Note: the PDK is modified. The flow below ran on IHP SG13G2 with a modified .lib file, in which the cells' delays, pin capacitances and power were randomly rescaled. The results are therefore not those of the original IHP SG13G2. The other PDK files (.lef, .gds, wire RC) are unchanged.

File: src/rtl/user_tlp_pkg.sv
// rtl/user_tlp_pkg.sv - shared TLP codes, RC descriptor offsets and decoder state encoding
package user_tlp_pkg;

    localparam int RC_DATA_W  = 128;
    localparam int RC_TUSER_W = 75;

    // fmt/type codes shared with the requester-request encoder
    localparam logic [6:0] TYPE_MEMRD32 = 7'h00;
    localparam logic [6:0] TYPE_MEMWR32 = 7'h40;
    localparam logic [6:0] TYPE_MEMRD64 = 7'h20;
    localparam logic [6:0] TYPE_MEMWR64 = 7'h60;

    localparam int RC_DWCNT_LSB  = 32;
    localparam int RC_DWCNT_W    = 11;
    localparam int RC_STATUS_LSB = 43;
    localparam int RC_POISON_BIT = 46;
    localparam int RC_TAG_LSB    = 64;
    localparam int RC_SOF_BIT    = 32;
    localparam int RC_DISC_BIT   = 42;

    localparam logic [2:0] CPL_SC  = 3'd0;
    localparam logic [2:0] CPL_UR  = 3'd1;
    localparam logic [2:0] CPL_CRS = 3'd2;
    localparam logic [2:0] CPL_CA  = 3'd4;

    typedef enum logic [1:0] {
        ST_IDLE  = 2'd0,
        ST_WAIT  = 2'd1,
        ST_DRAIN = 2'd2
    } rx_state_e;

endpackage

File: src/rtl/user_tlp_decoder_if.sv
// rtl/user_tlp_decoder_if.sv - AXI-S requester completion stream bundle
interface user_tlp_decoder_if
    import user_tlp_pkg::*;
#(
    parameter int TUSER_W = RC_TUSER_W,
    parameter int DATA_W  = RC_DATA_W,
    parameter int KEEP_W  = DATA_W / 32
);
    logic [DATA_W-1:0]  tdata;
    logic [KEEP_W-1:0]  tkeep;
    logic [TUSER_W-1:0] tuser;
    logic               tlast;
    logic               tvalid;
    logic               tready;

    modport master (output tdata, tkeep, tuser, tlast, tvalid, input tready);
    modport slave  (input tdata, tkeep, tuser, tlast, tvalid, output tready);
endinterface

File: src/rtl/user_tlp_cpl_timer.sv
// rtl/user_tlp_cpl_timer.sv - completion timeout counter with clear, enable and terminal count
module user_tlp_cpl_timer #(
    parameter int TIMEOUT_CYCLES = 1024
) (
    input  logic clk,
    input  logic reset,
    input  logic clear,
    input  logic enable,
    output logic tc
);
    localparam int W = (TIMEOUT_CYCLES > 1) ? $clog2(TIMEOUT_CYCLES) : 1;
    localparam logic [W-1:0] LAST = W'(TIMEOUT_CYCLES - 1);

    logic [W-1:0] count;

    assign tc = (count == LAST);

    // holds at terminal count so a stalled owner never sees a wrap
    always_ff @(posedge clk) begin
        if (reset) begin
            count <= '0;
        end else if (clear) begin
            count <= '0;
        end else if (enable && !tc) begin
            count <= count + 1'b1;
        end
    end
endmodule

File: src/rtl/user_tlp_decoder.sv
// rtl/user_tlp_decoder.sv - single-DW read completion matcher with timeout and unexpected-completion drain
module user_tlp_decoder
    import user_tlp_pkg::*;
#(
    parameter int AXI4_RC_TUSER_WIDTH = 75,
    parameter int C_DATA_WIDTH        = 128,
    parameter int KEEP_WIDTH          = C_DATA_WIDTH / 32,
    parameter int TIMEOUT_CYCLES      = 1024
) (
    input  logic                     user_clk,
    input  logic                     reset,
    user_tlp_decoder_if.slave        m_axis_rc,
    input  logic                     rx_arm,
    input  logic [7:0]               rx_expect_tag,
    output logic                     rx_done,
    output logic                     rx_timeout,
    output logic [31:0]              rx_data,
    output logic [7:0]               rx_tag,
    output logic [2:0]               rx_status,
    output logic                     rx_err,
    output logic [7:0]               rx_unexp_cnt
);
    rx_state_e state, state_n, ret, ret_n;
    logic       pend, pend_n;
    logic [7:0] exp_tag, tag_n;
    logic       rdy;
    logic       tclr, run, tmr_tc, tc;
    logic       cnt_inc, cap, done_n, to_n;

    logic        beat, sof, last, hit, err_now;
    logic [7:0]  b_tag;
    logic [2:0]  b_status;
    logic [10:0] b_dwcnt;
    logic        unused_ok;

    assign m_axis_rc.tready = rdy;
    assign beat     = m_axis_rc.tvalid & rdy;
    assign sof      = beat & m_axis_rc.tuser[RC_SOF_BIT];
    assign last     = m_axis_rc.tlast;
    assign b_tag    = m_axis_rc.tdata[RC_TAG_LSB +: 8];
    assign b_status = m_axis_rc.tdata[RC_STATUS_LSB +: 3];
    assign b_dwcnt  = m_axis_rc.tdata[RC_DWCNT_LSB +: RC_DWCNT_W];
    assign hit      = (b_tag == exp_tag);
    assign err_now  = (b_status != CPL_SC) | m_axis_rc.tdata[RC_POISON_BIT]
                    | m_axis_rc.tuser[RC_DISC_BIT] | (b_dwcnt != 11'd1)
                    | !m_axis_rc.tkeep[KEEP_WIDTH-1] | !last;

    assign unused_ok = ^{m_axis_rc.tdata[95:72], m_axis_rc.tdata[63:47], m_axis_rc.tdata[31:0],
                         m_axis_rc.tuser[AXI4_RC_TUSER_WIDTH-1:43], m_axis_rc.tuser[41:33],
                         m_axis_rc.tuser[31:0], m_axis_rc.tkeep[KEEP_WIDTH-2:0]};

    // the timer also runs while draining a stray packet on behalf of an armed request
    assign run = (state == ST_WAIT) || (state == ST_DRAIN && ret == ST_WAIT && !pend);
    assign tc  = tmr_tc & run;

    user_tlp_cpl_timer #(.TIMEOUT_CYCLES(TIMEOUT_CYCLES)) u_timer (
        .clk    (user_clk),
        .reset  (reset),
        .clear  (tclr),
        .enable (run),
        .tc     (tmr_tc)
    );

    always_comb begin
        state_n = state;
        ret_n   = ret;
        pend_n  = pend;
        tag_n   = exp_tag;
        tclr    = 1'b0;
        cnt_inc = 1'b0;
        cap     = 1'b0;
        done_n  = 1'b0;
        to_n    = 1'b0;
        case (state)
            ST_IDLE: begin
                if (sof) begin
                    cnt_inc = 1'b1;
                    if (!last) begin
                        state_n = ST_DRAIN;
                        ret_n   = ST_IDLE;
                    end
                end
            end
            ST_WAIT: begin
                if (sof && hit) begin
                    cap     = 1'b1;
                    done_n  = 1'b1;
                    state_n = last ? ST_IDLE : ST_DRAIN;
                    ret_n   = ST_IDLE;
                end else begin
                    if (sof) begin
                        cnt_inc = 1'b1;
                        if (!last) begin
                            state_n = ST_DRAIN;
                            ret_n   = ST_WAIT;
                        end
                    end
                    if (tc) begin
                        to_n = 1'b1;
                        if (state_n == ST_DRAIN) ret_n = ST_IDLE;
                        else                     state_n = ST_IDLE;
                    end
                end
            end
            ST_DRAIN: begin
                if (rx_arm) begin
                    pend_n = 1'b1;
                end else if (tc) begin
                    to_n  = 1'b1;
                    ret_n = ST_IDLE;
                end
                if (beat && last) begin
                    if (pend_n) begin
                        state_n = ST_WAIT;
                        pend_n  = 1'b0;
                        tclr    = 1'b1;
                    end else begin
                        state_n = ret_n;
                    end
                end
            end
            default: state_n = ST_IDLE;
        endcase
        // a new arm supersedes the old request, including a timeout due this cycle
        if (rx_arm) begin
            tag_n = rx_expect_tag;
            if (state != ST_DRAIN) begin
                state_n = ST_WAIT;
                ret_n   = ST_IDLE;
                pend_n  = 1'b0;
                tclr    = 1'b1;
                to_n    = 1'b0;
            end
        end
    end

    always_ff @(posedge user_clk) begin
        if (reset) begin
            state        <= ST_IDLE;
            ret          <= ST_IDLE;
            pend         <= 1'b0;
            exp_tag      <= '0;
            rdy          <= 1'b0;
            rx_done      <= 1'b0;
            rx_timeout   <= 1'b0;
            rx_data      <= '0;
            rx_tag       <= '0;
            rx_status    <= '0;
            rx_err       <= 1'b0;
            rx_unexp_cnt <= '0;
        end else begin
            state      <= state_n;
            ret        <= ret_n;
            pend       <= pend_n;
            exp_tag    <= tag_n;
            rdy        <= 1'b1;
            rx_done    <= done_n;
            rx_timeout <= to_n;
            if (cap) begin
                rx_data   <= m_axis_rc.tdata[C_DATA_WIDTH-1 -: 32];
                rx_tag    <= b_tag;
                rx_status <= b_status;
                rx_err    <= err_now;
            end
            if (cnt_inc && rx_unexp_cnt != 8'hFF) begin
                rx_unexp_cnt <= rx_unexp_cnt + 8'd1;
            end
        end
    end
endmodule

File: src/flat_wrapper.sv
// flat-port wrapper written by rule: the top's interface ports become plain ports
module user_tlp_decoder_flat import user_tlp_pkg::*;
#(
    parameter int AXI4_RC_TUSER_WIDTH = 75,
    parameter int C_DATA_WIDTH        = 128,
    parameter int KEEP_WIDTH          = C_DATA_WIDTH / 32,
    parameter int TIMEOUT_CYCLES      = 1024
)
  (user_clk, reset, rx_arm, rx_expect_tag, rx_done, rx_timeout, rx_data, rx_tag, rx_status, rx_err, rx_unexp_cnt, m_axis_rc_tdata, m_axis_rc_tkeep, m_axis_rc_tuser, m_axis_rc_tlast, m_axis_rc_tvalid, m_axis_rc_tready);
  user_tlp_decoder_if #(.TUSER_W(75), .DATA_W(128)) m_axis_rc_i ();
  input  logic user_clk;
  input  logic reset;
  input  logic rx_arm;
  input  logic [7:0] rx_expect_tag;
  output logic rx_done;
  output logic rx_timeout;
  output logic [31:0] rx_data;
  output logic [7:0] rx_tag;
  output logic [2:0] rx_status;
  output logic rx_err;
  output logic [7:0] rx_unexp_cnt;
  input wire logic [$bits(m_axis_rc_i.tdata)-1:0] m_axis_rc_tdata;
  input wire logic [$bits(m_axis_rc_i.tkeep)-1:0] m_axis_rc_tkeep;
  input wire logic [$bits(m_axis_rc_i.tuser)-1:0] m_axis_rc_tuser;
  input wire logic [$bits(m_axis_rc_i.tlast)-1:0] m_axis_rc_tlast;
  input wire logic [$bits(m_axis_rc_i.tvalid)-1:0] m_axis_rc_tvalid;
  output wire logic [$bits(m_axis_rc_i.tready)-1:0] m_axis_rc_tready;
  assign m_axis_rc_i.tdata = m_axis_rc_tdata;
  assign m_axis_rc_i.tkeep = m_axis_rc_tkeep;
  assign m_axis_rc_i.tuser = m_axis_rc_tuser;
  assign m_axis_rc_i.tlast = m_axis_rc_tlast;
  assign m_axis_rc_i.tvalid = m_axis_rc_tvalid;
  assign m_axis_rc_tready = m_axis_rc_i.tready;
  user_tlp_decoder #(.AXI4_RC_TUSER_WIDTH(AXI4_RC_TUSER_WIDTH), .C_DATA_WIDTH(C_DATA_WIDTH), .KEEP_WIDTH(KEEP_WIDTH), .TIMEOUT_CYCLES(TIMEOUT_CYCLES)) u_core (.user_clk(user_clk), .reset(reset), .m_axis_rc(m_axis_rc_i), .rx_arm(rx_arm), .rx_expect_tag(rx_expect_tag), .rx_done(rx_done), .rx_timeout(rx_timeout), .rx_data(rx_data), .rx_tag(rx_tag), .rx_status(rx_status), .rx_err(rx_err), .rx_unexp_cnt(rx_unexp_cnt));
endmodule
File: config.mk
export PLATFORM = ihp-sg13g2
export DESIGN_NAME = user_tlp_decoder_flat
export DESIGN_NICKNAME = d
export VERILOG_FILES = /design/src/rtl/user_tlp_pkg.sv /design/src/rtl/user_tlp_decoder_if.sv /design/src/rtl/user_tlp_cpl_timer.sv /design/src/rtl/user_tlp_decoder.sv /design/src/flat_wrapper.sv
export SDC_FILE = /design/constraint.sdc
export NUM_CORES = 1
export LEC_CHECK = 0
export ABC_AREA = 1
export BUFFER_PORTS_ARGS = -buffer_cell sg13g2_buf_4
export CAP_MARGIN = 20
export CORE_ASPECT_RATIO = 0.5
export CORE_MARGIN = 30
export CORE_UTILIZATION = 47
export DETAILED_ROUTE_END_ITERATION = 8
export LIB_FILES = /design/modified/sg13g2_stdcell_typ_1p20V_25C.lib
export PLACE_DENSITY = 0.87
export SLEW_MARGIN = 20
export SYNTH_ARGS = -nofsm -noshare
export SYNTH_HDL_FRONTEND = slang
export SYNTH_SLANG_ARGS = --single-unit
File: constraint.sdc
create_clock -name user_clk -period 4.9 [get_ports user_clk]
set_clock_uncertainty 0.2 [all_clocks]
set_input_delay 0.49 -clock user_clk [delete_from_list [all_inputs] [get_ports user_clk]]
set_output_delay 0.49 -clock user_clk [all_outputs]
set_load 0.05 [all_outputs]
File: ihp-sg13g2_excerpts/config.mk
# From ihp-sg13g2/config.mk (excerpt)
# The design's config.mk overrides what is set with ?=.
export DONT_USE_CELLS += \
sg13g2_lgcp_1 \
sg13g2_sighold \
sg13g2_slgcp_1 \
sg13g2_dfrbp_2
export IO_PLACER_V ?= Metal2
export IO_PLACER_H ?= Metal3
export MIN_ROUTING_LAYER    ?= Metal2
export MAX_ROUTING_LAYER    ?= Metal5
File: ihp-sg13g2_excerpts/tech.lef
# From ihp-sg13g2/lef/sg13g2_tech.lef (excerpt)
LAYER Metal1
  TYPE ROUTING ;
  DIRECTION HORIZONTAL ;
  PITCH 0.42 ;
  WIDTH 0.16 ;
END Metal1
LAYER Metal2
  TYPE ROUTING ;
  DIRECTION VERTICAL ;
  PITCH 0.48 ;
  WIDTH 0.20 ;
END Metal2
LAYER Metal3
  TYPE ROUTING ;
  DIRECTION HORIZONTAL ;
  PITCH 0.42 ;
  WIDTH 0.20 ;
END Metal3
LAYER Metal4
  TYPE ROUTING ;
  DIRECTION VERTICAL ;
  PITCH 0.48 ;
  WIDTH 0.20 ;
END Metal4
LAYER Metal5
  TYPE ROUTING ;
  DIRECTION HORIZONTAL ;
  PITCH 0.42 ;
  WIDTH 0.20 ;
END Metal5
# From ihp-sg13g2/lef/sg13g2_stdcell.lef (excerpt)
SITE CoreSite
  CLASS CORE ;
  SIZE 0.48 BY 3.78 ;
END CoreSite
File: ihp-sg13g2_excerpts/setRC.tcl
# From ihp-sg13g2/setRC.tcl (excerpt)
# Resistance in kohm and capacitance in pF, per um of wire. Final timing uses extracted values instead.
set_layer_rc -layer Metal2 -resistance 2.53519E-03 -capacitance 1.69121E-04
set_layer_rc -layer Metal3 -resistance 1.54329E-03 -capacitance 1.82832E-04
set_layer_rc -layer Metal4 -resistance 6.31424E-04 -capacitance 1.66454E-04
set_layer_rc -layer Metal5 -resistance 6.84051E-04 -capacitance 8.57431E-05
set_wire_rc -signal -resistance 2.07259E-03 -capacitance 1.73072E-04
set_wire_rc -clock -resistance 2.48603E-03 -capacitance 1.44812E-04
File: ihp-sg13g2_excerpts/modified/cells.lib
/* modified .lib: these are not the original PDK's values */
/* Excerpt of the modified library that the flow read. It holds, for a selection of cell families,
   the type with the most total area after synthesis (run 1). It also covers part of the worst setup
   path after layout (run 1). Some of that path's arcs have their delay table, with only the index
   points near the path's slews and loads. Of an arc's conditions, only those that set its delay on
   the path are kept. The other tables are samples, cut to their first index points. Other cells,
   attributes and tables are omitted. */
/* /design/modified/sg13g2_stdcell_typ_1p20V_25C.lib (modified) */
library (sg13g2_stdcell_typ_1p20V_25C) {
  delay_model : table_lookup;
  capacitive_load_unit (1,pf);
  leakage_power_unit : "1pW";
  time_unit : "1ns";
  voltage_unit : "1V";
  input_threshold_pct_fall : 50;
  input_threshold_pct_rise : 50;
  nom_voltage : 1.2;
  output_threshold_pct_fall : 50;
  output_threshold_pct_rise : 50;
  slew_lower_threshold_pct_fall : 20;
  slew_lower_threshold_pct_rise : 20;
  slew_upper_threshold_pct_fall : 80;
  slew_upper_threshold_pct_rise : 80;
  power_lut_template (POWER_7x7ds1) {
    variable_1 : input_transition_time;
    variable_2 : total_output_net_capacitance;
  }
  lu_table_template (TIMING_DELAY_7x7ds1) {
    variable_1 : input_net_transition;
    variable_2 : total_output_net_capacitance;
  }
  power_lut_template (passive_POWER_7x1ds1) {
    variable_1 : input_transition_time;
  }
  cell (sg13g2_a21oi_1) {
    area : 9.072;
    cell_leakage_power : 45.7908;
    pin (Y) {
      direction : "output";
      function : "!((A1*A2)+B1)";
      timing () {
        related_pin : "B1";
        timing_sense : negative_unate;
        timing_type : combinational;
        when : "(A1 * !A2)";
        cell_fall (TIMING_DELAY_7x7ds1) {
          index_1 ("0.0186, 0.0966");
          index_2 ("0.001, 0.0234");
          values ( \
            "0.0220385, 0.0736096", \
            "0.043608, 0.119318" \
          );
        }
      }
      internal_power () {
        related_pin : "B1";
        rise_power (POWER_7x7ds1) {
          index_1 ("0.0186, 0.0966, 0.174");
          index_2 ("0.001, 0.0234, 0.039");
          values ( \
            "0.00180792, 0.00216864, 0.00213536", \
            "0.00176, 0.00196801, 0.00200673", \
            "0.00188415, 0.00190629, 0.00195426" \
          );
        }
      }
    }
    pin (A1) {
      direction : "input";
      capacitance : 0.00358656;
      rise_capacitance : 0.00355324;
      fall_capacitance : 0.00361988;
    }
    pin (A2) {
      direction : "input";
      capacitance : 0.00362889;
      rise_capacitance : 0.00368403;
      fall_capacitance : 0.00357376;
    }
    pin (B1) {
      direction : "input";
      capacitance : 0.00342517;
      rise_capacitance : 0.00350907;
      fall_capacitance : 0.00334127;
    }
  }
  cell (sg13g2_buf_1) {
    area : 7.2576;
    cell_leakage_power : 59.5712;
    pin (X) {
      direction : "output";
      function : "A";
      timing () {
        related_pin : "A";
        timing_sense : positive_unate;
        timing_type : combinational;
        cell_fall (TIMING_DELAY_7x7ds1) {
          index_1 ("0.0186, 0.0966, 0.174");
          index_2 ("0.0234, 0.039, 0.0648, 0.108");
          values ( \
            "0.0766026, 0.10137, 0.142119, 0.210264", \
            "0.100917, 0.12573, 0.166513, 0.234666", \
            "0.116059, 0.140951, 0.181842, 0.249967" \
          );
        }
      }
    }
    pin (A) {
      direction : "input";
      capacitance : 0.00264817;
      rise_capacitance : 0.00268249;
      fall_capacitance : 0.00261384;
    }
  }
  cell (sg13g2_dfrbpq_1) {
    area : 48.9888;
    cell_leakage_power : 357.361;
    pin (Q) {
      direction : "output";
      function : "IQ";
      timing () {
        related_pin : "CLK";
        timing_sense : non_unate;
        timing_type : rising_edge;
        cell_rise (TIMING_DELAY_7x7ds1) {
          index_1 ("0.0186, 0.0966, 0.174");
          index_2 ("0.001, 0.0234");
          values ( \
            "0.209458, 0.296885", \
            "0.259803, 0.348001", \
            "0.2942, 0.382235" \
          );
        }
      }
    }
    pin (CLK) {
      direction : "input";
      capacitance : 0.00404373;
      rise_capacitance : 0.00433525;
      fall_capacitance : 0.00370363;
      internal_power () {
        rise_power (passive_POWER_7x1ds1) {
          index_1 ("0.0186, 0.0966");
          values ( \
            "0.013919, 0.0134322" \
          );
        }
      }
    }
    pin (D) {
      direction : "input";
      capacitance : 0.00207265;
      rise_capacitance : 0.00205791;
      fall_capacitance : 0.00208739;
    }
    pin (RESET_B) {
      direction : "input";
      capacitance : 0.00742652;
      rise_capacitance : 0.00744102;
      fall_capacitance : 0.00741443;
    }
    ff (IQ,IQN) {
      clear : "RESET_B'";
      clocked_on : "CLK";
      next_state : "D";
    }
  }
  cell (sg13g2_inv_1) {
    area : 5.4432;
    cell_leakage_power : 45.3623;
    pin (Y) {
      direction : "output";
      function : "!(A)";
      timing () {
        related_pin : "A";
        timing_sense : negative_unate;
        timing_type : combinational;
        cell_rise (TIMING_DELAY_7x7ds1) {
          index_1 ("0.0186, 0.0966, 0.174");
          index_2 ("0.001, 0.0234, 0.039");
          values ( \
            "0.0178913, 0.0738603, 0.111479", \
            "0.0346551, 0.11082, 0.149938", \
            "0.0430296, 0.140096, 0.183776" \
          );
        }
      }
    }
    pin (A) {
      direction : "input";
      capacitance : 0.00384238;
      rise_capacitance : 0.00391173;
      fall_capacitance : 0.00377305;
    }
  }
  cell (sg13g2_nand2_1) {
    area : 7.2576;
    cell_leakage_power : 28.436;
    pin (Y) {
      direction : "output";
      function : "!(A*B)";
      timing () {
        related_pin : "A";
        timing_sense : negative_unate;
        timing_type : combinational;
        cell_rise (TIMING_DELAY_7x7ds1) {
          index_1 ("0.0186, 0.0966");
          index_2 ("0.001, 0.0234");
          values ( \
            "0.0236267, 0.0903347", \
            "0.0454538, 0.134694" \
          );
        }
      }
    }
    pin (A) {
      direction : "input";
      capacitance : 0.00305909;
      rise_capacitance : 0.0031033;
      fall_capacitance : 0.00301487;
    }
    pin (B) {
      direction : "input";
      capacitance : 0.00315681;
      rise_capacitance : 0.00328179;
      fall_capacitance : 0.00303181;
    }
  }
  cell (sg13g2_nor2_1) {
    area : 7.2576;
    cell_leakage_power : 52.2418;
    pin (Y) {
      direction : "output";
      function : "!(A+B)";
      timing () {
        related_pin : "A";
        timing_sense : negative_unate;
        timing_type : combinational;
        cell_rise (TIMING_DELAY_7x7ds1) {
          index_1 ("0.0186, 0.0966");
          index_2 ("0.001, 0.0234, 0.039");
          values ( \
            "0.0411089, 0.169459, 0.257442", \
            "0.0642984, 0.199959, 0.288239" \
          );
        }
      }
    }
    pin (A) {
      direction : "input";
      capacitance : 0.00337515;
      rise_capacitance : 0.00334352;
      fall_capacitance : 0.00340679;
    }
    pin (B) {
      direction : "input";
      capacitance : 0.00324016;
      rise_capacitance : 0.00332197;
      fall_capacitance : 0.00315833;
    }
  }
  cell (sg13g2_o21ai_1) {
    area : 9.072;
    cell_leakage_power : 92.4472;
    pin (Y) {
      direction : "output";
      function : "!((A1+A2)*B1)";
      timing () {
        related_pin : "A2";
        timing_sense : negative_unate;
        timing_type : combinational;
        cell_rise (TIMING_DELAY_7x7ds1) {
          index_1 ("0.0186, 0.0966");
          index_2 ("0.001, 0.0234");
          values ( \
            "0.0421083, 0.155782", \
            "0.0632861, 0.181434" \
          );
        }
      }
      internal_power () {
        related_pin : "B1";
        rise_power (POWER_7x7ds1) {
          index_1 ("0.0186, 0.0966");
          index_2 ("0.001, 0.0234");
          values ( \
            "0.00198506, 0.00258703", \
            "0.00180529, 0.00231037" \
          );
        }
      }
    }
    pin (A1) {
      direction : "input";
      capacitance : 0.00451788;
      rise_capacitance : 0.004642;
      fall_capacitance : 0.00439375;
    }
    pin (A2) {
      direction : "input";
      capacitance : 0.0044764;
      rise_capacitance : 0.0047269;
      fall_capacitance : 0.0042259;
    }
    pin (B1) {
      direction : "input";
      capacitance : 0.0043009;
      rise_capacitance : 0.00442149;
      fall_capacitance : 0.00418032;
    }
  }
  cell (sg13g2_or4_1) {
    area : 14.5152;
    cell_leakage_power : 84.3941;
    pin (X) {
      direction : "output";
      function : "(A+B+C+D)";
      timing () {
        related_pin : "A";
        timing_sense : positive_unate;
        timing_type : combinational;
        cell_rise (TIMING_DELAY_7x7ds1) {
          index_1 ("0.0186, 0.0966, 0.174");
          index_2 ("0.001, 0.0234, 0.039");
          values ( \
            "0.063497, 0.12896, 0.170493", \
            "0.103992, 0.169311, 0.210859", \
            "0.131975, 0.198455, 0.239851" \
          );
        }
      }
    }
    pin (A) {
      direction : "input";
      capacitance : 0.00398529;
      rise_capacitance : 0.00400557;
      fall_capacitance : 0.00396501;
    }
    pin (B) {
      direction : "input";
      capacitance : 0.00384561;
      rise_capacitance : 0.00389967;
      fall_capacitance : 0.00379157;
    }
    pin (C) {
      direction : "input";
      capacitance : 0.00379516;
      rise_capacitance : 0.00387367;
      fall_capacitance : 0.00371667;
    }
    pin (D) {
      direction : "input";
      capacitance : 0.00366873;
      rise_capacitance : 0.00382932;
      fall_capacitance : 0.00350814;
    }
  }
  cell (sg13g2_tiehi) {
    area : 7.2576;
    cell_leakage_power : 44.7109;
    pin (L_HI) {
      direction : "output";
      function : "1";
    }
  }
  cell (sg13g2_xnor2_1) {
    area : 14.5152;
    cell_leakage_power : 85.6975;
    pin (Y) {
      direction : "output";
      function : "!(A^B)";
      timing () {
        related_pin : "A";
        timing_sense : non_unate;
        timing_type : combinational;
        cell_rise (TIMING_DELAY_7x7ds1) {
          index_1 ("0.0186, 0.0966");
          index_2 ("0.001, 0.0234, 0.039");
          values ( \
            "0.0669072, 0.22929, 0.339907", \
            "0.100783, 0.268857, 0.379921" \
          );
        }
      }
    }
    pin (A) {
      direction : "input";
      capacitance : 0.00702724;
      rise_capacitance : 0.00706873;
      fall_capacitance : 0.00698575;
    }
    pin (B) {
      direction : "input";
      capacitance : 0.00636039;
      rise_capacitance : 0.00638701;
      fall_capacitance : 0.00633376;
    }
  }
}
The following results are with the modified .lib, not the original.
; ---- Word-level counts from Yosys, hierarchy flattened
; Index checks and enable logic that the tools add are counted.
[word_totals]
register_bits = 78
inputBits = 220
word_cells = 94
[op_classes]
add_sub_neg = 2
eq_ne = 9
muxes = 48
bitwise = 8
n_reduce_logical = 14
[ops]
columns = op, count
row1 = 2-bit 2-to-1 mux, 23
row2 = 1-bit 2-to-1 mux, 21
row3 = 2-bit case mux with 3 select lines, 2
row4 = "11-bit by 1-bit inequality test with 1-bit output, second input constant", 1
row5 = "10-bit by 1-bit adder with 10-bit output, second input constant", 1
row6 = "10-bit == test, second input constant", 1
row7 = "8-bit by 1-bit adder with 8-bit output, second input constant", 1
row8 = 8-bit == test, 1
row9 = "8-bit inequality test, second input constant", 1
row10 = 1-bit logical AND, 6
row11 = 1-bit OR, 5
row12 = "2-bit by 1-bit == test with 1-bit output, second input constant", 2
row13 = "2-bit == test, second input constant", 2
row14 = 1-bit logical NOT, 4
row15 = 1-bit case mux with 2 select lines, 2
row16 = 1-bit AND, 3
row17 = 3-bit nonzero test, 1
row18 = 2-bit logical NOT, 1
row19 = "2-bit inequality test, second input constant", 1
row20 = 2-bit OR reduction, 1
row21 = 1-bit logical OR, 1

; ---- Logic depth before layout (Yosys ltp)
; Gate-level depths: netlist (run 1).
[depth]
ltp_word = 12
mapped_depth = 13
mapped_depth_nobuf = 13

; ---- Modules after synthesis
; A second synthesis (run 1) with hierarchy kept.
[hier_totals]
cells_unflattened = 455
area_unflattened_um2 = 7306.6
[modules_own_cells]
columns = module, n_inst, cells_per_inst, area_per_inst_um2, seq_area_each_um2
row1 = user_tlp_decoder, 1, 382, 6279.6, 3331.2
row2 = user_tlp_cpl_timer, 1, 73, 1027.0, 489.9

; ---- Worst setup path before layout (run 1)
; OpenSTA, ideal clock, no wires.
[synth_path]
kind = reg2reg
start = register u_core.rx_unexp_cnt[0]
end = register u_core.rx_unexp_cnt[2]
t_arrival_ns = 1.441
required_ns = 4.532
setup_slack_ns = 3.091
stages_incl_launch_ff = 13
path_buffers = 0
period_less_slack_ns = 1.809
path_cell_list = dfrbpq_1 -> nand2_1 -> nor2_1 -> nand2_1 -> nor2_1 -> nand2_1 -> inv_1 -> nand2_1 -> inv_1 -> a21oi_1 -> nand2_1 -> nand2_1 -> a21oi_1
[synth_via]
elab_chain_len = 2
elab_cells_between_ends = 3
classes_between = add/sub: 1 / eq/ne: 1 / reduce/logical: 1
[synth_lines]
columns = item, line_no
row1 = "start, declared", user_tlp_decoder.sv:21  ; output logic [7:0] rx_unexp_cnt
row2 = "start signal, assigned", user_tlp_decoder.sv:166  ; rx_unexp_cnt <= rx_unexp_cnt + 8'd1;
row3 = "parallel branches: the longest is 2 deep, another holds 8-bit by 1-bit adder with 8-bit output", --
; Several ways; the timed one is not identified.
; A chain may end at the register's enable or synchronous reset.

; ---- Worst setup path after layout (run 1)
[layout_path]
start = input m_axis_rc_tdata[68]
end = register u_core.rx_data[6]
[layout_via]
elab_chain_len = 4
[layout_lines]
columns = item, line_no
row1 = "start, declared", flat_wrapper.sv:22  ; input wire logic [$bits(m_axis_rc_i.tdata)-1:0] m_axis_rc_tdata;
row2 = 8-bit == test, user_tlp_decoder.sv:43  ; assign hit = (b_tag == exp_tag);
row3 = 1-bit logical AND, user_tlp_decoder.sv:85  ; if (sof && hit) begin
row4 = 1-bit 2-to-1 mux, user_tlp_decoder.sv:85
row5 = 1-bit 2-to-1 mux, --
row6 = "end signal, assigned", user_tlp_decoder.sv:160  ; rx_data <= m_axis_rc.tdata[C_DATA_WIDTH-1 -: 32];
row7 = "end, declared", user_tlp_decoder.sv:17  ; output logic [31:0] rx_data,
; No other way between the ends.

; ---- Use of the excerpt's cells after synthesis (run 1)
[synth_cells_by_type]
columns = lib_cell, count, area_um2
row1 = dfrbpq_1, 78, 3821.1
row2 = a21oi_1, 69, 626.0
row3 = o21ai_1, 63, 571.5
row4 = inv_1, 83, 451.8
row5 = nand2_1, 39, 283.0
row6 = nor2_1, 35, 254.0
row7 = buf_1, 19, 137.9
row8 = xnor2_1, 5, 72.6
row9 = or4_1, 1, 14.5
row10 = tiehi, 1, 7.3
row11 = types not in the excerpt (14), 50, 497.1
row12 = total, 443, 6736.9

; ---- Cell delays on the worst setup path of the routed design (run 1)
; Loads are pin plus wire capacitance. Wire resistance can move a delay away from a plain table lookup.
[layout_path_start]
kind = in2reg
input_arrival_ns = 0.4900
[layout_arcs]
columns = lib_cell, arc, edge_in_out, input_wire_delay_ns, in_slew_ns, load_cap_pF, arc_delay_ns
row1 = buf_4, A->X, fall->fall, 0.0001, 0.0002, 0.0167, 0.0457
row2 = inv_1, A->Y, fall->rise, 0.0002, 0.0188, 0.0042, 0.0260
row3 = nand2_1, A->Y, rise->fall, 0.0000, 0.0213, 0.0041, 0.0458
row4 = nand2_1, A->Y, fall->rise, 0.0000, 0.0390, 0.0065, 0.0470
row5 = nand2_1, B->Y, rise->fall, 0.0001, 0.0435, 0.0079, 0.0758
row6 = nor2_1, A->Y, fall->rise, 0.0001, 0.0598, 0.0131, 0.1247
row7 = nand3_1, B->Y, rise->fall, 0.0003, 0.1217, 0.0109, 0.1563
row8 = nand2b_1, A_N->Y, fall->fall, 0.0001, 0.1246, 0.0073, 0.1344
row9 = buf_1, A->X, fall->fall, 0.0001, 0.0713, 0.0393, 0.1178
row10 = buf_1, A->X, fall->fall, 0.0007, 0.0901, 0.0264, 0.1035
row11 = buf_1, A->X, fall->fall, 0.0002, 0.0625, 0.0307, 0.1017
row12 = buf_1, A->X, fall->fall, 0.0002, 0.0716, 0.0289, 0.1017
row13 = buf_1, A->X, fall->fall, 0.0004, 0.0679, 0.0370, 0.1132
row14 = buf_1, A->X, fall->fall, 0.0005, 0.0852, 0.0397, 0.1228
row15 = o21ai_1, A2->Y, fall->rise, 0.0003, 0.0910, 0.0050, 0.0829
row16 = a21oi_1, B1->Y, rise->fall, 0.0000, 0.0667, 0.0041, 0.0445
[layout_capture]
t_arrival_ns = 1.9371
required_ns = 4.7488
setup_slack_ns = 2.8117

The following results are with the modified .lib, not the original.
==> metrics.yaml, run 1 <==
placement:
  dp_hpwl_um: 13200
  placedCellCount: 653
  place_congestion: 0.516
  io_buffers: 125
  place_area_um2: 9170
  pre_cts_ws_ns: 2.62
sta:
  max_clock_freq_mhz: 479
  rsz0062_at_grt: "no"
  worst_slack_ns: 2.81
  fin_tns_setup_ns: 0
  finalMaxSlewViolations: 0
  tightest_slew_ns: 0.282
  maxSlewHeadroom: 0.888
  hold_viol: 0
  post-route-period-util: 0.426
  setup_viol: 0
  fanout_violations: 1
  fin_crit_ns: 2.09
  fin_hold_ws_ns: 0.162
global_routing:
  grt_pass1_vias: 3535
  grt_max_degree: 17
  grt_first_pass_wirelength_um: 24500
  antenna_found_initial: 0
  gr-usage-all-layers: 0.0649
  gr-total-overflow: 0
drt:
  first_pass_iters: 4
  ant_nets: 0
  routed_wl_um: 16000
  wl_per_cell_um: 23.8
  vias: 3492
  drc_errors: 0
  drt_iter0_drc: 225
  wl_metal3_um: 5200
  wl_metal2_um: 9880
  wl_metal4_um: 884
  via_per_inst: 5.20
floorplan:
  fp.dieH_um: 145
  ios: 275
  rows: 22
  dieArea_um2: 33200
  core_um2: 14100
  initial_utilization: 0.479
  dieWidth_um: 229
  tapCellCount: 0
layout:
  fillers: 643
  final_cells: 672
  finalInstanceArea_um2: 9950
  drive_above_1_share: 0.229
  area_growth_pct: 47.6
  nets: 892
  antenna_cells: 0
yosys:
  synth_top_cell_area_share: 0.567
  yosysTopAreaCell: "dfrbpq_1"
  ys_types: 24
  synthFlopType: "dfrbpq_1"
  ys_ff_latch: 78
  synth_area_um2: 6740
  yosysSeqAreaShare: 0.567
  ys_warn_count: 1
  ys_top_cells_by_area: "dfrbpq_1 (57%), a21oi_1 (9.3%), o21ai_1 (8.5%)"
  avgSynthCellArea_um2: 15.2
  syn-instance-count: 443
clock_tree:
  cts_setup_buffers: 0
  tritoncts: "done"
  path_clk_slew_ns: 0.02
  cts_max_level: 4
  cts_root_buf: "buf_8"
  cts_buffer_depth: 2
  cts.sinks: 78
  post_cts_resized: 0
  insertion_delay_ns: 0.21
  ctsHoldBuffers: 0
  cts_inserted_buffers: 17
outcome:
  failed_checks: "fanout limit"
  outcome: "finished with violations"
job:
  cap_violations: 0
power_and_ir_drop:
  p_per_area_nw_per_um2: 187
  leakagePower_nw: 234
  ir_drop_uv: 20400
critical_path:
  cp-end-kind: "flip-flop"
  path_class: "in2reg"
  cp-startpoint: "m_axis_rc_tdata[68]"
  critical_path.endpoint: "u_core.rx_data[6]"
  worst-endpoint-required_ns: 4.75
  path_max_fanout: 8
  cp_data_arrival_time_ns: 1.94
  rr_endpoint: "u_core.rx_data[6]"
  reg2reg_depth: 15
  cp-start-kind: "input pin"
  r2r_slack_ns: 2.85
  worstReg2RegStart: "u_core.exp_tag[4]"
hold_path:
  hp-class: "reg2reg"
-- report_power, final --
part	switching (mW)	internal, mW	total, mW
Combinational	0.0444	0.0339	0.0783
Clock	0.252	0.425	0.677
Sequential	0.00338	1.10	1.10
-- kinds of logic after synthesis --
group,share of synthesized area
AOI/OAI and AO/OA,0.182
xor gates and xnor gates,0.0151
buffers and inverters,0.0902
DFF,0.567
other,0.00108
and+or+nand+nor,0.144
-- layout by cell type (no fill, tap or decap), types with 2 or more instances in the layout --
cell type / synthesis / final
buf_4: 0 / 127
inv_1: 83 / 83
dfrbpq_1: 78 / 78
tiehi: 1 / 78
a21oi_1: 69 / 69
o21ai_1: 63 / 63
nand2_1: 39 / 39
nor2_1: 35 / 35
buf_1: 19 / 27
buf_16: 0 / 16
nand3_1: 14 / 14
nor3_1: 7 / 7
nand2b_1: 5 / 5
nor2b_1: 5 / 5
xnor2_1: 5 / 5
nand2_2: 4 / 4
nor2_2: 3 / 3
nor4_1: 3 / 3
xor2_1: 2 / 2
nand4_1: 2 / 2
-- cell type report --
type	instances	area [um2]	share of cell area
inverters	85	470	0.0472
repair buffers	152	2010	0.202
multi-input cells	260	2300	0.231
flip-flops and latches	78	3820	0.384
tie cells	78	566	0.0569
clock buffers	19	778	0.0783
-- worst min path at each step --
stage | start | end | slack (ns) | depth (start not counted)
after global placement | u_core.rx_tag[7] | u_core.rx_tag[7] | 0.15 | 2
after global routing | u_core.rx_tag[6] | u_core.rx_tag[6] | 0.18 | 2
after CTS | u_core.rx_data[2] | u_core.rx_data[2] | 0.17 | 2
after detailed placement | u_core.rx_data[2] | u_core.rx_data[2] | 0.16 | 2
after floorplan | u_core.exp_tag[7] | u_core.exp_tag[7] | 0.15 | 2
final | u_core.rx_tag[6] | u_core.rx_tag[6] | 0.16 | 2
-- per-stage QoR --
step	utilization	total power, mW
after floorplan	-	1.15
after global placement	0.653	1.18
after detailed placement	0.653	1.18
after CTS	0.708	1.86
after global routing	0.708	1.90
final	0.708	1.86
-- registers in the layout (all words and copies together) (netlist names) --
| signal | count |
|---|---|
| u_core.exp_tag | 8 |
| u_core.ret | 2 |
| u_core.rx_unexp_cnt | 8 |
| u_core.rx_data | 32 |
| u_core.rx_status | 3 |
| u_core.state | 2 |
| u_core.m_axis_rc.tready | 1 |
| u_core.pend | 1 |
| u_core.rx_err | 1 |
| u_core.u_timer.count | 10 |
| u_core.rx_tag | 8 |
| u_core.rx_done | 1 |
| u_core.rx_timeout | 1 |
-- metal layers --
metal   global-route usage  vias to the layer above  part of all wire
Metal3              0.0777                      117              0.33
Metal1                   -                     1857                 -
Metal2               0.191                     1518              0.62
Metal5                   0                        -                 0
Metal4             0.00285                        0             0.055
-- worst max-delay path: stages --
cell      delay (ns)
buf_4           0.05
inv_1           0.03
nand2_1         0.05
nand2_1         0.05
nand2_1         0.08
nor2_1          0.12
nand3_1         0.16
nand2b_1        0.13
buf_1           0.12
buf_1           0.10
buf_1           0.10
buf_1           0.10
buf_1           0.11
buf_1           0.12
o21ai_1         0.08
a21oi_1         0.04
-- synthesized netlist by cell type (all sizes together) (5+ instances only) --
| master | n |
|---|---|
| inv | 85 |
| dfrbpq | 78 |
| a21oi | 70 |
| o21ai | 63 |
| nand2 | 43 |
| nor2 | 38 |
| buf | 19 |
| nand3 | 14 |
| nor3 | 7 |
| nand2b | 5 |
| nor2b | 5 |
| xnor2 | 5 |
No activity file was read; power rests on OpenSTA's default activity.
==> run 2: changes to the inputs <==
Settings changed: ABC_AREA 1 to 0, CORE_UTILIZATION 47 to 40, PLACE_DENSITY 0.87 to 0.77.
Clock period 4.9 ns to 1.8 ns, I/O delays scaled along.
The following results are with the modified .lib, not the original.
==> run 2 against run 1 <==
- the flow still finishes with violations (fanout limit)
- sequential power grew to 2.7 times the previous value
- critical endpoint is now u_core.rx_data[14]
- cell count is 8.8% lower
- non-clock buffer count is 14 higher
- clock-buffer cell count stayed put
- clock power grew to 2.7 times the previous value
- critical path depth is 9 lower
- total power grew to 2.7 times the previous value
- worst setup slack worse by 2.7 ns
- highest routed layer is now Metal5
==> metrics.yaml, run 2 <==
floorplan:
  rows: 24
  fp.dieH_um: 154
  ios: 275
  dieArea_um2: 38300
  dieWidth_um: 248
  initial_utilization: 0.416
  core_um2: 17100
  tapCellCount: 0
clock_tree:
  cts_buffer_depth: 2
  tritoncts: "done"
  cts_max_level: 4
  post_cts_resized: 0
  cts_root_buf: "buf_8"
  cts_inserted_buffers: 17
  insertion_delay_ns: 0.22
  path_clk_slew_ns: 0.02
  cts.sinks: 78
critical_path:
  r2r_slack_ns: 0.08
  cp-end-kind: "flip-flop"
  cp_data_arrival_time_ns: 1.57
  rr_endpoint: "u_core.rx_data[14]"
  cp-start-kind: "flip-flop"
  path_class: "reg2reg"
  path_max_fanout: 8
  reg2reg_depth: 7
  worstReg2RegStart: "u_core.exp_tag[3]"
  worst-endpoint-required_ns: 1.65
global_routing:
  antenna_found_initial: 0
  grt_max_degree: 17
  gr-usage-all-layers: 0.0586
  grt_first_pass_wirelength_um: 24800
  gr-total-overflow: 0
  grt_pass1_vias: 3329
placement:
  place_area_um2: 9420
  io_buffers: 125
  placedCellCount: 585
  dp_hpwl_um: 13900
  place_congestion: 0.527
  pre_cts_ws_ns: 0.0864
sta:
  worst_slack_ns: 0.0848
  max_clock_freq_mhz: 583
  post-route-period-util: 0.953
  finalMaxSlewViolations: 0
  tightest_slew_ns: 0.247
  fin_tns_setup_ns: 0
  fanout_violations: 1
  maxSlewHeadroom: 0.902
  rsz0062_at_grt: "no"
  fin_crit_ns: 1.72
  setup_viol: 0
  fin_hold_ws_ns: 0.0158
  hold_viol: 0
layout:
  largest_reg_flops: 32
  layout_common_cells: "buf_4 (127), dfrbpq_1 (78), tiehi (78)"
  fin_util: 0.606
  final_common_cell: "buf_4"
  area_growth_pct: 45.8
  reg_top3: "u_core.rx_data x32, u_core.u_timer.count x10"
  final_cells: 613
  fillers: 880
  largest-register: "u_core.rx_data"
  drive_above_1_share: 0.243
  nets: 833
  layout.area.seq_um2: 3820
  finalInstanceArea_um2: 10300
  multi_input_area_um2: 2910
  antenna_cells: 0
hold_path:
  hold_path.startpoint: "rx_arm"
  hp-class: "in2reg"
  whs_endpoint: "u_core.ret[0]"
  hold_depth: 4
yosys:
  ys_top_cells_by_area: "dfrbpq_1 (54%), mux2_1 (12%), and2_1 (6.3%)"
  yosysTopAreaCell: "dfrbpq_1"
  ys_ff_latch: 78
  yosys.cell_count.top_type: "dfrbpq_1"
  ys_top_cells_by_count: "dfrbpq_1 (78), and2_1 (49), mux2_1 (47)"
  ys_warn_count: 1
  synth_top_cell_area_share: 0.538
  synthFlopType: "dfrbpq_1"
  synth_area_um2: 7100
  avgSynthCellArea_um2: 19.1
  yosysSeqAreaShare: 0.538
  ys_types: 32
  syn-instance-count: 371
power_and_ir_drop:
  power.share.clock: 0.363
  p_total_mw: 5.04
  p_sw_frac: 0.157
  intPower_mw: 4.25
  p_sw_mw: 0.793
  ir_drop_uv: 12100
  comb_power_share: 0.042
  p_per_area_nw_per_um2: 487
  leakagePower_nw: 356
  seq_power_share: 0.595
drt:
  first_pass_iters: 4
  routed_wl_um: 16900
  via_per_inst: 5.16
  wl_per_cell_um: 27.5
  vias: 3165
  ant_nets: 0
  drc_errors: 0
  drt_iter0_drc: 202
outcome:
  failed_checks: "fanout limit"
  outcome: "finished with violations"
job:
  cap_violations: 0
==> run 2: cell count changes after synthesis, sizes merged, moves of 5 or more <==
cell,delta
xor2,+6
nor2,-20
o21ai,-56
and2,+49
nand4,+5
inv,-71
mux2,+47
nand2,-20
and4,+6
a21oi,-50
nor4,+8
==> run 2: critical path, stage by stage, from the launching register on <==
cell	delay [ns]
dfrbpq_1	0.24
xor2_1	0.15
nor4_2	0.19
nand3_1	0.15
buf_1	0.13
buf_1	0.14
mux2_1	0.21
and2_1	0.13
==> run 2: area by class of cell <==
class,instances,area share
Timing Repair Buffer,166,0.212
Inverter,14,0.00736
Sequential cell,78,0.369
Tie cell,78,0.0547
Clock buffer,19,0.0752
Multi-Input combinational cell,258,0.281
==> run 2: kinds of logic (layout without fill, tap and decap cells) <==
family / count (synthesis) / count (layout) / synth area share
flip-flops: 78 / 78 / 0.538
buffers and inverters: 34 / 199 / 0.0506
AND/OR/NAND/NOR: 161 / 161 / 0.212
multiplexers: 47 / 47 / 0.120
XOR/XNOR: 12 / 12 / 0.0245
AO/OA/AOI/OAI: 38 / 38 / 0.0539
other: 1 / 78 / 0.00102
==> run 2: power by group through the flow <==
| stage | Sequential, mW | Clock, mW | Combinational, mW |
|---|---|---|---|
| floorplan | 3.02 | 0 | 0.0857 |
| global placement | 3.01 | 0 | 0.190 |
| detailed placement | 3.02 | 0 | 0.194 |
| CTS | 3.00 | 1.86 | 0.208 |
| global route | 3.00 | 1.92 | 0.227 |
| finish | 3.00 | 1.83 | 0.210 |
==> run 2: worst max path at each step <==
stage,slack [ns],end,start,depth (start not counted)
detailed placement,0.09,u_core.rx_data[14],u_core.exp_tag[3],7
global placement,0.1,u_core.rx_data[15],u_core.exp_tag[3],7
CTS,0.05,u_core.rx_data[14],u_core.exp_tag[3],7
global route,0.001,u_core.rx_data[19],u_core.exp_tag[3],7
floorplan,0.03,u_core.rx_unexp_cnt[4],u_core.rx_unexp_cnt[1],4
finish,0.08,u_core.rx_data[14],u_core.exp_tag[3],7
==> run 2: routing by layer <==
metal / up-vias / wire length [um] / share of wire / GRT usage
Metal1: 1746 / - / - / -
Metal2: 1359 / 10700 / 0.63 / 0.168
Metal3: 58 / 5840 / 0.35 / 0.0763
Metal4: 2 / 338 / 0.020 / 0
Metal5: - / 1 / 0.000059 / 0
==> run 2: what timing repair did <==
action,4_1_cts,5_1_grt
setup buffers,0,0
hold endpoints to repair,10,0
endpoints found under the setup margin,0,0
hold buffers,9,0
